<file path="config.mk">
export PLATFORM = asap7
export DESIGN_NAME = seg_scan_driver
export DESIGN_NICKNAME = d
export VERILOG_FILES = /design/src/rtl/seg_disp_pkg.sv /design/src/rtl/seg_scan_driver_tick_gen.sv /design/src/rtl/seg_scan_driver.sv
export SDC_FILE = /design/constraint.sdc
export NUM_CORES = 1
export LEC_CHECK = 0
export BUFFER_PORTS_ARGS = -buffer_cell BUFx4_ASAP7_75t_R
export CORE_ASPECT_RATIO = 1.25
export CORE_MARGIN = 2.5
export CORE_UTILIZATION = 35
export CORNER = BC
export DETAILED_ROUTE_END_ITERATION = 8
export PLACE_DENSITY_LB_ADDON = 0.2
export SETUP_SLACK_MARGIN = 20.0
export SKIP_CTS_REPAIR_TIMING = 1
export SKIP_LAST_GASP = 1
export SYNTH_ARGS = -nofsm -noshare
export SYNTH_HDL_FRONTEND = slang
export SYNTH_SLANG_ARGS = --single-unit
</file>
<file path="constraint.sdc">
# times in ps, capacitances in fF
create_clock -name Clk100M -period 290 [get_ports Clk100M]
set_input_delay 0 -clock Clk100M [delete_from_list [all_inputs] [get_ports Clk100M]]
set_output_delay 0 -clock Clk100M [all_outputs]
set_load 5 [all_outputs]
</file>
<file path="src/rtl/seg_disp_pkg.sv">
// Shared types and polarity helpers for the four-digit segment display path.
package seg_disp_pkg;

  typedef logic [1:0] digit_idx_t;

  typedef enum logic [1:0] {
    ST_IDLE,
    ST_BLANK,
    ST_DRIVE
  } scan_state_e;

  // Digit pattern layout: bit7 = decimal point, bits6..0 = segments g..a, 1 = lit.
  typedef struct packed {
    logic       dp;
    logic [6:0] gfedcba;
  } seg_pattern_t;

  function automatic logic [7:0] seg_off(input bit active_low);
    return active_low ? 8'hFF : 8'h00;
  endfunction

  function automatic logic [3:0] an_off(input bit active_low);
    return active_low ? 4'hF : 4'h0;
  endfunction

  function automatic logic [7:0] seg_pol(input logic [7:0] lit, input bit active_low);
    return active_low ? ~lit : lit;
  endfunction

  function automatic logic [3:0] an_pol(input logic [3:0] on, input bit active_low);
    return active_low ? ~on : on;
  endfunction

endpackage

</file>
<file path="src/rtl/seg_scan_driver_tick_gen.sv">
// Per-slot cycle counter with strobes for end of blanking and end of slot.
module scan_tick_gen #(
  parameter int unsigned PRESCALE     = 100000,
  parameter int unsigned BLANK_CYCLES = 1000
) (
  input  logic clk,
  input  logic rst_n,
  input  logic clear,
  input  logic run,
  output logic blank_done,
  output logic slot_end
);

  localparam int unsigned CW         = $clog2(PRESCALE);
  localparam int unsigned BLANK_LAST = (BLANK_CYCLES == 0) ? 0 : BLANK_CYCLES - 1;

  logic [CW-1:0] cnt_q, cnt_d;

  assign slot_end   = (cnt_q == CW'(PRESCALE - 1));
  assign blank_done = (BLANK_CYCLES != 0) && (cnt_q == CW'(BLANK_LAST));

  always_comb begin
    cnt_d = cnt_q;
    if (clear) begin
      cnt_d = '0;
    end else if (run) begin
      cnt_d = slot_end ? '0 : cnt_q + CW'(1);
    end
  end

  always_ff @(posedge clk or negedge rst_n) begin
    if (!rst_n) begin
      cnt_q <= '0;
    end else begin
      cnt_q <= cnt_d;
    end
  end

endmodule

</file>
<file path="src/rtl/seg_scan_driver.sv">
// Four-digit multiplexed segment driver with per-frame double buffering and inter-digit blanking.
module seg_scan_driver
  import seg_disp_pkg::*;
#(
  parameter int unsigned PRESCALE       = 100000,
  parameter int unsigned BLANK_CYCLES   = 1000,
  parameter bit          SEG_ACTIVE_LOW = 1'b1,
  parameter bit          AN_ACTIVE_LOW  = 1'b1
) (
  input  logic       Clk100M,
  input  logic       resetN,
  input  logic       enable,
  input  logic [7:0] seg0,
  input  logic [7:0] seg1,
  input  logic [7:0] seg2,
  input  logic [7:0] seg3,
  input  logic [3:0] blankMask,
  output logic [3:0] an,
  output logic [7:0] segOut,
  output logic       frameStart
);

  if (PRESCALE < 2 || PRESCALE > (1 << 20)) begin : g_bad_prescale
    $error("seg_scan_driver: PRESCALE out of range 2..2^20");
  end
  if (BLANK_CYCLES >= PRESCALE) begin : g_bad_blank
    $error("seg_scan_driver: BLANK_CYCLES must be < PRESCALE");
  end

  // With no blanking, every slot opens directly in DRIVE.
  localparam scan_state_e SLOT_FIRST = (BLANK_CYCLES == 0) ? ST_DRIVE : ST_BLANK;

  scan_state_e        state_q, state_d;
  digit_idx_t         idx_q, idx_d;
  seg_pattern_t [3:0] shadow_q, shadow_d;
  logic [3:0]         mask_q, mask_d;
  logic [3:0]         an_q, an_d;
  logic [7:0]         seg_q, seg_d;
  logic               fs_q, fs_d;
  logic               latch;
  logic               blank_done, slot_end;
  logic               tick_clear;

  assign tick_clear = (state_q == ST_IDLE) || !enable;

  scan_tick_gen #(
    .PRESCALE    (PRESCALE),
    .BLANK_CYCLES(BLANK_CYCLES)
  ) u_tick (
    .clk       (Clk100M),
    .rst_n     (resetN),
    .clear     (tick_clear),
    .run       (enable),
    .blank_done(blank_done),
    .slot_end  (slot_end)
  );

  always_ff @(posedge Clk100M or negedge resetN) begin
    if (!resetN) begin
      state_q <= ST_IDLE;
    end else begin
      state_q <= state_d;
    end
  end

  always_comb begin
    state_d = state_q;
    idx_d   = idx_q;
    latch   = 1'b0;
    unique case (state_q)
      ST_IDLE: begin
        idx_d = '0;
        if (enable) begin
          state_d = SLOT_FIRST;
          latch   = 1'b1;
        end
      end
      ST_BLANK: begin
        if (!enable) begin
          state_d = ST_IDLE;
          idx_d   = '0;
        end else if (blank_done) begin
          state_d = ST_DRIVE;
        end
      end
      ST_DRIVE: begin
        if (!enable) begin
          state_d = ST_IDLE;
          idx_d   = '0;
        end else if (slot_end) begin
          state_d = SLOT_FIRST;
          idx_d   = idx_q + 2'd1;
          latch   = (idx_q == 2'd3);
        end
      end
      default: begin
        state_d = ST_IDLE;
        idx_d   = '0;
      end
    endcase
  end

  always_comb begin
    logic [3:0] an_act;
    logic [7:0] seg_act;
    an_act  = '0;
    seg_act = '0;
    if (state_q == ST_DRIVE) begin
      seg_act        = shadow_q[idx_q];
      an_act[idx_q]  = ~mask_q[idx_q];
    end
    an_d  = an_pol(an_act, AN_ACTIVE_LOW);
    seg_d = seg_pol(seg_act, SEG_ACTIVE_LOW);
    fs_d  = latch;
  end

  always_comb begin
    shadow_d = shadow_q;
    mask_d   = mask_q;
    if (latch) begin
      shadow_d = {seg3, seg2, seg1, seg0};
      mask_d   = blankMask;
    end
  end

  always_ff @(posedge Clk100M or negedge resetN) begin
    if (!resetN) begin
      idx_q    <= '0;
      shadow_q <= '0;
      mask_q   <= 4'hF;
      an_q     <= an_off(AN_ACTIVE_LOW);
      seg_q    <= seg_off(SEG_ACTIVE_LOW);
      fs_q     <= 1'b0;
    end else begin
      idx_q    <= idx_d;
      shadow_q <= shadow_d;
      mask_q   <= mask_d;
      an_q     <= an_d;
      seg_q    <= seg_d;
      fs_q     <= fs_d;
    end
  end

  assign an         = an_q;
  assign segOut     = seg_q;
  assign frameStart = fs_q;

endmodule

</file>
==> out/summary.txt, run 1 <==
Max clock buf depth -> 2
core area -> 206.5 um2
Total GRT Usage -> 0.05373
largest net degree at the start of global routing -> 58
arrival time worst endpoint -> 286 ps
ANT cells -> 0
Final Hold Fails -> 0
Worst Hold End -> shadow_q[4]
Slew Viols, Final -> 0
Startpoint Class -> register
cts bufs inserted -> 9
FMAX -> 4125 MHz
DRT iter0 DRCs -> 151
post-synthesis sequential area ratio -> 0.3571
CTS tree -> built
synth unique cells -> 32
Logic pwr share -> 0.240
Sw Pwr -> 0.0002330 W
Routed WL per cell -> 2.102 um
vias in the first global route -> 4989
Sw Ratio -> 0.2963
Worst-Skew Late Latency -> 48 ps
hold wc startpoint -> seg0[4]
# H-tree levels -> 3
status -> completed
Worst-path clk slew -> 18 ps
vias -> 5640
Initial Util -> 0.3600
R2R setup slack -> 48 ps
via density per instance -> 6.659
Yosys warning count -> 1
die height -> 21.29 um
Internal -> 0.0005533 W
Port Buffers -> 51
Clock power frac -> 0.350
total grt overflow -> 0
Synth area leaders -> DFFASRHQNx1 (36%), OA31x2 (11%), OR3x1 (9.1%), NOR3x1 (8.4%), AND3x1 (6.0%)
final layout net count -> 764
Mapped Cells -> 552
Avg Inst Size Synth -> 0.1346 um2
# Max-Cap Violations -> 0
post-synth top area share -> 0.3571
worst hold-check path type -> in -> reg
Setup Crit Path Kind -> reg -> reg
hold slack -> 1.283 ps
post-DP HPWL -> 1138 um
Critical Path End Type -> register
Worst Tran Pin Value -> 147.3 ps
die width -> 18.03 um
clock tree sinks -> 70
relative slew slack -> 0.5398
root buf cell -> BUFx4
Max FO, Critical Path -> 27
DRC errors left -> 0
Placer Congestion -> 0.5317
post-layout min period -> 242.5 ps
die area -> 383.9 um2
sequential share of power -> 0.410
setup_tns -> 0 ps
Area growth syn-to-layout -> 22.54%
first-pass GRT wire length -> 2653 um
leading area contributor after synthesis -> DFFASRHQNx1
Post-Route WL -> 1780 um
WHS Path Cells -> 5
share of cells above drive strength 1 -> 0.3278
RSZ-0062 raised after global routing -> no
CP Data Required Time -> 334 ps
CP startpoint -> u_tick.cnt_q[0]
final setup fails -> 0
Antenna Nets Post-Route -> 0
commonest non-fill, non-tap cell in the layout -> INVx1
Pre-Repair DR Iteration Count -> 4
Reg2Reg Depth -> 5
peak supply drop -> 2.865 mV
commonest cells after routing, fill and taps aside -> INVx1 (81), BUFx2 (79), OR3x1 (76), DFFASRHQNx1 (70), TIEHIx1 (70)
Leakage -> 45.26 nW
worst r2r src -> u_tick.cnt_q[0]
final worst path period share -> 0.8360
power per cell area -> 8634 nW/um2
cell row count -> 59
Post-Syn Area -> 74.31 um2
# IOs -> 52
register bit total from synthesis -> 70
Clock Skew -> 3.007 ps
worst flop-to-flop path endpoint -> shadow_q[18]
==> final cells by class <==
class	instances	area, um2
Fill cell	1095	115.4
Inverter	81	3.543
Timing Repair Buffer	146	12.74
Clock buffer	15	1.764
Tap cell	118	3.441
Multi-Input combinational cell	347	39.98
Tie cell	70	3.062
Sequential cell	70	26.54
==> worst max path at each step <==
stage                              end  slack [ps]
after CTS                 shadow_q[18]          52
after global routing      shadow_q[18]          42
after detailed placement  shadow_q[18]          55
after floorplan           shadow_q[14]          59
after global placement     shadow_q[8]          59
final                     shadow_q[18]          48
==> cells by family after synthesis <==
group / Yosys count / synth area share
other: 1 / 0.0005886
flip-flops: 70 / 0.3571
buffers and inverters: 134 / 0.1048
AND/OR/NAND/NOR: 263 / 0.3528
XOR/XNOR: 2 / 0.004316
AO/OA/AOI/OAI: 82 / 0.1805
==> routing by layer <==
metal | routed length [um] | up-vias | track usage
M1 | - | 2151 | -
M2 | 676 | 3193 | 0.1134
M3 | 915 | 252 | 0.1109
M4 | 104 | 44 | 0.01233
M5 | 83 | 0 | 0.02478
M6 | 0 | 0 | 0
M7 | 0 | - | 0
==> stage by stage <==
step / utilization / setup WS [ps] / power [W] / instances / area [um2]
2_1_floorplan: - / 59.06 / 0.0004521 / 621 / 77.33
3_3_place_gp: 0.4054 / 58.64 / 0.0004926 / 755 / 83.69
3_5_place_dp: 0.4054 / 54.78 / 0.0004937 / 755 / 83.69
4_1_cts: 0.4139 / 52.21 / 0.0007644 / 770 / 85.45
5_1_grt: 0.4411 / 41.77 / 0.0008093 / 847 / 91.07
6_report: 0.4411 / 47.55 / 0.0007862 / 847 / 91.07
==> synth_stat cells <==
master / instances
BUFx4: 2
OR4x1: 13
AND2x2: 7
AOI21x1: 2
DFFASRHQNx1: 70
AO221x1: 1
AND4x1: 1
OA211x2: 19
TIEHIx1: 1
NOR3x1: 39
OR5x1: 3
OA21x2: 4
BUFx3: 6
AOI22x1: 1
BUFx4f: 1
BUFx6f: 2
OAI22x1: 2
OAI21x1: 14
INVx1: 81
AND3x1: 51
BUFx2: 41
XNOR2x2: 1
AO211x2: 1
OR2x2: 7
AO32x1: 2
XOR2x2: 1
NAND3x1: 1
OR3x1: 77
NAND2x1: 29
BUFx5: 1
NOR2x1: 35
OA31x2: 36
==> worst max-delay path: stages, from the launching register on <==
cell and delay [ps]:
DFFASRHQNx1 55, OR5x1 39, OR5x2 58, BUFx6f 31, OA31x2 23, OR3x1 19
==> power by group through the flow <==
stage	registers (W)	logic (W)	clock network (W)
floorplan	0.000325	0.000127	0
global placement	0.000329	0.000164	0
detailed placement	0.000329	0.000165	0
CTS	0.000322	0.000166	0.000277
global route	0.000323	0.000198	0.000288
finish	0.000322	0.000189	0.000275
==> flip-flops by register name (all words and copies together) (netlist names) <==
| register | flops |
|---|---|
| mask_q | 4 |
| shadow_q | 32 |
| idx_q | 2 |
| state_q | 2 |
| an | 4 |
| segOut | 8 |
| u_tick.cnt_q | 17 |
| frameStart | 1 |
Power figures use the tool's default switching activity.
==> run 2: changes to the inputs <==
clock period = 215 ps   (was 290 ps; I/O delays follow)
==> run 2 against run 1 <==
  * Via count up 1.7%
  * Sequential cell count unchanged
  * Cell area up 3.9%
  * Total power up 43%
  * Wire length up 3.1%
  * Sequential power up 34%
  * Hold slack better by 2.3 ps
  * Clock-buffer cell count down 2
==> out/summary.txt, run 2 (synthesis gave the netlist of run 1 again) <==
Initial Util -> 0.3600 (unchanged)
# IOs -> 52 (unchanged)
CP Data Required Time -> 259 ps (was 334 ps)
Largest Register -> shadow_q (unchanged)
CTS tree -> built (unchanged)
Total GRT Usage -> 0.05448 (was 0.05373)
Reg2Reg Depth -> 6 (was 5)
worst hold-check path type -> in -> reg (unchanged)
Cell Chain, Critical Path -> OR5x1, OR5x2, BUFx6f, BUFx12f, OA211x2, AO221x1 (was OR5x1, OR5x2, BUFx6f, OA31x2, OR3x1)
Antenna Nets Post-Route -> 0 (unchanged)
RSZ-0062 raised after global routing -> yes (was no)
arrival time worst endpoint -> 253 ps (was 286 ps)
DRC errors left -> 0 (unchanged)
Startpoint Class -> register (unchanged)
Area growth syn-to-layout -> 27.35% (was 22.54%)
Critical Path End Type -> register (unchanged)
peak supply drop -> 4.261 mV (was 2.865 mV)
total grt overflow -> 0 (unchanged)
die width -> 18.03 um (unchanged)
relative slew slack -> 0.5422 (was 0.5398)
CP max stage cell -> DFFASRHQNx1 (was OR5x2)
Sw Pwr -> 0.0003363 W (was 0.0002330 W)
ANT cells -> 0 (unchanged)
post-DP HPWL -> 1190 um (was 1138 um)
commonest non-fill, non-tap cell in the layout -> INVx1 (unchanged)
Worst-Skew Late Latency -> 50 ps (was 48 ps)
final layout net count -> 790 (was 764)
Sw Ratio -> 0.2992 (was 0.2963)
Final Hold Fails -> 0 (unchanged)
max FFs per register -> 32 (unchanged)
Slew Viols, Final -> 0 (unchanged)
CP startpoint -> u_tick.cnt_q[4] (was u_tick.cnt_q[0])
vias -> 5735 (was 5640)
power per cell area -> 11880 nW/um2 (was 8634 nW/um2)
via density per instance -> 6.562 (was 6.659)
worst r2r src -> u_tick.cnt_q[4] (was u_tick.cnt_q[0])
share of cells above drive strength 1 -> 0.3545 (was 0.3278)
first-pass GRT wire length -> 2668 um (was 2653 um)
Internal -> 0.0007877 W (was 0.0005533 W)
core area -> 206.5 um2 (unchanged)
worst flop-to-flop path endpoint -> idx_q[0] (was shadow_q[18])
vias in the first global route -> 4965 (was 4989)
GRT busiest layer -> M3 (was M2)
Max clock buf depth -> 2 (unchanged)
WHS Path Cells -> 4 (was 5)
final setup fails -> 0 (unchanged)
Placer Congestion -> 0.5491 (was 0.5317)
die area -> 383.9 um2 (unchanged)
critical path's largest stage delay -> 45 ps (was 58 ps)
sequential share of power -> 0.384 (was 0.410)
largest net degree at the start of global routing -> 48 (was 58)
commonest cells after routing, fill and taps aside -> INVx1 (81), BUFx2 (80), OR3x1 (76), DFFASRHQNx1 (70), TIEHIx1 (70) (was INVx1 (81), BUFx2 (79), OR3x1 (76), DFFASRHQNx1 (70), TIEHIx1 (70))
R2R setup slack -> 6 ps (was 48 ps)
Pre-Repair DR Iteration Count -> 3 (was 4)
Port Buffers -> 51 (unchanged)
Setup Crit Path Kind -> reg -> reg (unchanged)
status -> completed (unchanged)
fin cells -> 874 (was 847)
DRT iter0 DRCs -> 168 (was 151)
Max FO, Critical Path -> 7 (was 27)
clock tree sinks -> 70 (unchanged)
Worst Hold End -> state_q[0] (was shadow_q[4])
post-layout min period -> 209.4 ps (was 242.5 ps)
final worst path period share -> 0.9738 (was 0.8360)
total power -> 0.001124 W (was 0.0007862 W)
Clock power frac -> 0.383 (was 0.350)
die height -> 21.29 um (unchanged)
M2 GRT Util -> 0.1144 (was 0.1134)
Routed WL per cell -> 2.101 um (was 2.102 um)
cts bufs inserted -> 9 (unchanged)
# H-tree levels -> 3 (unchanged)
hold slack -> 3.563 ps (was 1.283 ps)
Worst-path clk slew -> 18 ps (about the same)
Post-Route WL -> 1836 um (was 1780 um)
Global Route M3 Usage -> 0.1155 (was 0.1109)
root buf cell -> BUFx4 (unchanged)
placed cells -> 770 (was 755)
Clock Skew -> 3.547 ps (was 3.007 ps)
Leakage -> 51.50 nW (was 45.26 nW)
cell row count -> 59 (unchanged)
Worst Tran Pin Value -> 146.5 ps (was 147.3 ps)
setup_tns -> 0 ps (unchanged)
Logic pwr share -> 0.233 (was 0.240)
# Max-Cap Violations -> 0 (unchanged)
hold wc startpoint -> enable (was seg0[4])
FMAX -> 4776 MHz (was 4125 MHz)
M4 usage -> 0.01335 (was 0.01233)
## run 2: cell count changes in the layout (fill, tap and decap cells not counted), moves of 3 or more
cell	before	now
BUFx12	0	4
BUFx8	4	0
BUFx3	12	27
BUFx12f	0	3
BUFx6f	6	9
## run 2: metal layers
| metal | routed length, um | part of all wire |
|---|---|---|
| M2 | 686 | 0.37 |
| M3 | 969 | 0.53 |
| M4 | 118 | 0.064 |
| M5 | 61 | 0.033 |
| M6 | 0 | 0 |
| M7 | 0 | 0 |
## run 2: worst max-delay path, delay by kind of cell (launching register included)
family,cells,cell delay (ps)
AO/OA/AOI/OAI,2,44
buffers and inverters,2,35
AND/OR/NAND/NOR,2,81
flip-flops,1,45
## run 2: power by group through the flow
stage               clock network (W)  logic (W)  registers [W]
finish                       0.000431   0.000261       0.000432
global route                 0.000450   0.000274       0.000434
CTS                          0.000433   0.000229       0.000432
detailed placement                  0   0.000228       0.000442
global placement                    0   0.000227       0.000442
floorplan                           0   0.000171       0.000439
## run 2: worst max path at each step
stage | cells past startpoint | to
finish | 6 | idx_q[0]
global route | 5 | frameStart
CTS | 5 | idx_q[0]
detailed placement | 5 | idx_q[0]
global placement | 5 | idx_q[0]
floorplan | 8 | shadow_q[14]
## run 2: layout make-up
class,instances,area [um2]
clock buffers,13,1.852
clock inverters,3,0.2479
fillers,1090,111.8
inverters,81,3.543
multi-input cells,347,40.05
flip-flops and latches,70,26.54
well taps,118,3.441
tie cells,70,3.062
repair buffers,172,15.91
## run 2: through the flow
| stage | cell area (um2) | util | worst slack (ps) |
|---|---|---|---|
| after floorplan | 78.09 | - | -2.520 |
| after global placement | 85.29 | 0.4131 | 11.22 |
| after detailed placement | 85.29 | 0.4131 | 9.934 |
| after CTS | 87.39 | 0.4233 | 6.885 |
| after global routing | 94.64 | 0.4584 | 1.182 |
| final | 94.64 | 0.4584 | 5.632 |
==> run 3: changes to the inputs <==
CORE_MARGIN = 1.5   (was 2.5)
==> run 3 against run 2 <==
  * Sequential cell count unchanged
  * Register-to-register slack worse by 5 ps
  * First-iteration DRC count decreased by 35%
  * Cell count decreased by 0.11%
==> out/summary.txt, run 3 (synthesis gave the netlist of run 1 again) <==
final worst setup slack -> 0.6131 ps (was 5.632 ps)
Pre-Repair DR Iteration Count -> 4 (was 3)
Routed WL per cell -> 2.008 um (was 2.101 um)
post-route cell area -> 94.00 um2 (was 94.64 um2)
post-layout min period -> 214.4 ps (was 209.4 ps)
Initial Util -> 0.3585 (was 0.3600)
CP startpoint -> u_tick.cnt_q[1] (was u_tick.cnt_q[4])
worst flop-to-flop path endpoint -> shadow_q[8] (was idx_q[0])
setup_tns -> 0 ps (unchanged)
largest net degree at the start of global routing -> 52 (was 48)
final setup fails -> 0 (unchanged)
worst r2r src -> u_tick.cnt_q[1] (was u_tick.cnt_q[4])
# Max-Cap Violations -> 0 (unchanged)
first-pass GRT wire length -> 2651 um (was 2668 um)
critical path's largest stage delay -> 44 ps (was 45 ps)
# H-tree levels -> 3 (unchanged)
Largest Register -> shadow_q (unchanged)
worst hold-check path type -> in -> async (was in -> reg)
M3 WL -> 916 um (was 969 um)
commonest non-fill, non-tap cell in the layout -> INVx1 (unchanged)
peak supply drop -> 3.246 mV (was 4.261 mV)
core area -> 207.3 um2 (was 206.5 um2)
hold slack -> 0.6396 ps (was 3.563 ps)
total grt overflow -> 0 (unchanged)
Cell Chain, Critical Path -> OR5x1, OR5x2, BUFx6f, OA31x2, OR3x1 (was OR5x1, OR5x2, BUFx6f, BUFx12f, OA211x2, AO221x1)
final core occ -> 0.4534 (was 0.4584)
DRC errors left -> 0 (unchanged)
Antenna Nets Post-Route -> 0 (unchanged)
Worst Tran Pin Value -> 132.3 ps (was 146.5 ps)
power per cell area -> 11320 nW/um2 (was 11880 nW/um2)
Setup Crit Path Kind -> reg -> reg (unchanged)
ANT cells -> 0 (unchanged)
clock tree sinks -> 70 (unchanged)
Area growth syn-to-layout -> 26.49% (was 27.35%)
share of cells above drive strength 1 -> 0.3536 (was 0.3545)
root buf cell -> BUFx4 (unchanged)
cts bufs inserted -> 9 (unchanged)
max FFs per register -> 32 (unchanged)
CTS tree -> built (unchanged)
CP max stage cell -> DFFASRHQNx1 (unchanged)
Leakage -> 50.46 nW (was 51.50 nW)
cell row count -> 59 (unchanged)
die area -> 309.3 um2 (was 383.9 um2)
RSZ-0062 raised after global routing -> yes (unchanged)
via density per instance -> 6.633 (was 6.562)
vias -> 5791 (was 5735)
# IOs -> 52 (unchanged)
wire length on M4 -> 118 um (unchanged)
Final Hold Fails -> 0 (unchanged)
vias in the first global route -> 5016 (was 4965)
Worst-path clk slew -> 17 ps (was 18 ps)
final layout net count -> 789 (was 790)
relative slew slack -> 0.5865 (was 0.5422)
Slew Viols, Final -> 0 (unchanged)
die height -> 19.29 um (was 21.29 um)
Max clock buf depth -> 2 (unchanged)
DP Worst Slack -> 9.881 ps (was 9.934 ps)
Post-Place Cell Area -> 85.64 um2 (was 85.29 um2)
Reg2Reg Depth -> 5 (was 6)
Worst-Skew Late Latency -> 48 ps (was 50 ps)
Post-Route WL -> 1753 um (was 1836 um)
Startpoint Class -> register (unchanged)
DRT iter0 DRCs -> 109 (was 168)
commonest cells after routing, fill and taps aside -> INVx1 (81), BUFx2 (80), OR3x1 (76), DFFASRHQNx1 (70), TIEHIx1 (70) (unchanged)
R2R setup slack -> 0.6 ps (was 6 ps)
FMAX -> 4664 MHz (was 4776 MHz)
Critical Path End Type -> register (unchanged)
status -> completed (unchanged)
CP Data Required Time -> 260 ps (was 259 ps)
Port Buffers -> 51 (unchanged)
M2 wire length -> 673 um (was 686 um)
die width -> 16.03 um (was 18.03 um)
Total GRT Usage -> 0.06601 (was 0.05448)
final worst path period share -> 0.9971 (was 0.9738)
Placer Congestion -> 0.5221 (was 0.5491)
Max FO, Critical Path -> 32 (was 7)
Clock Skew -> 3.343 ps (was 3.547 ps)
arrival time worst endpoint -> 259 ps (was 253 ps)
post-DP HPWL -> 1126 um (was 1190 um)
## run 3: per-stage QoR
step / cells / power [W]
after global routing: 873 / 0.001097
after detailed placement: 774 / 0.0006703
after global placement: 774 / 0.0006684
after CTS: 790 / 0.001036
final: 873 / 0.001064
after floorplan: 621 / 0.0006100
## run 3: worst max-delay path by stage
stage / endpoint / depth (start not counted)
2_1_floorplan: shadow_q[14] / 8
3_3_place_gp: idx_q[0] / 5
3_5_place_dp: idx_q[0] / 5
4_1_cts: idx_q[0] / 5
5_1_grt: shadow_q[9] / 5
6_report: shadow_q[8] / 5
## run 3: worst max-delay path: cells and delay by family (launching register included)
| kind | cells | cell delay [ps] |
|---|---|---|
| DFF | 1 | 44 |
| buffers and inverters | 1 | 26 |
| AOI/OAI and AO/OA | 1 | 25 |
| and+or+nand+nor | 3 | 97 |
## run 3: final cells by class
type,count,area (um2)
inverters,81,3.543
multi-input cells,347,40.05
repair buffers,171,15.56
fillers,1072,113.3
clock buffers,14,1.648
clock inverters,2,0.1604
tie cells,70,3.062
well taps,118,3.441
flip-flops and latches,70,26.54
## run 3: per-layer routing
metal | vias up | part of all wire | global-route usage
M6 | 0 | 0 | 0
M4 | 44 | 0.067 | 0.01501
M5 | 0 | 0.026 | 0.01712
M2 | 3282 | 0.38 | 0.1473
M7 | - | 0 | 0
M3 | 263 | 0.52 | 0.1404
M1 | 2202 | - | -
## run 3: report_power, final
part	total, W	internal, W	leakage, nW	switching (W)
sequential	0.000433	0.000404	7.95	0.0000290
clock	0.000370	0.000189	1.42	0.000181
combinational	0.000261	0.000151	41.1	0.000110
total	0.00106	0.000744	50.5	0.000320
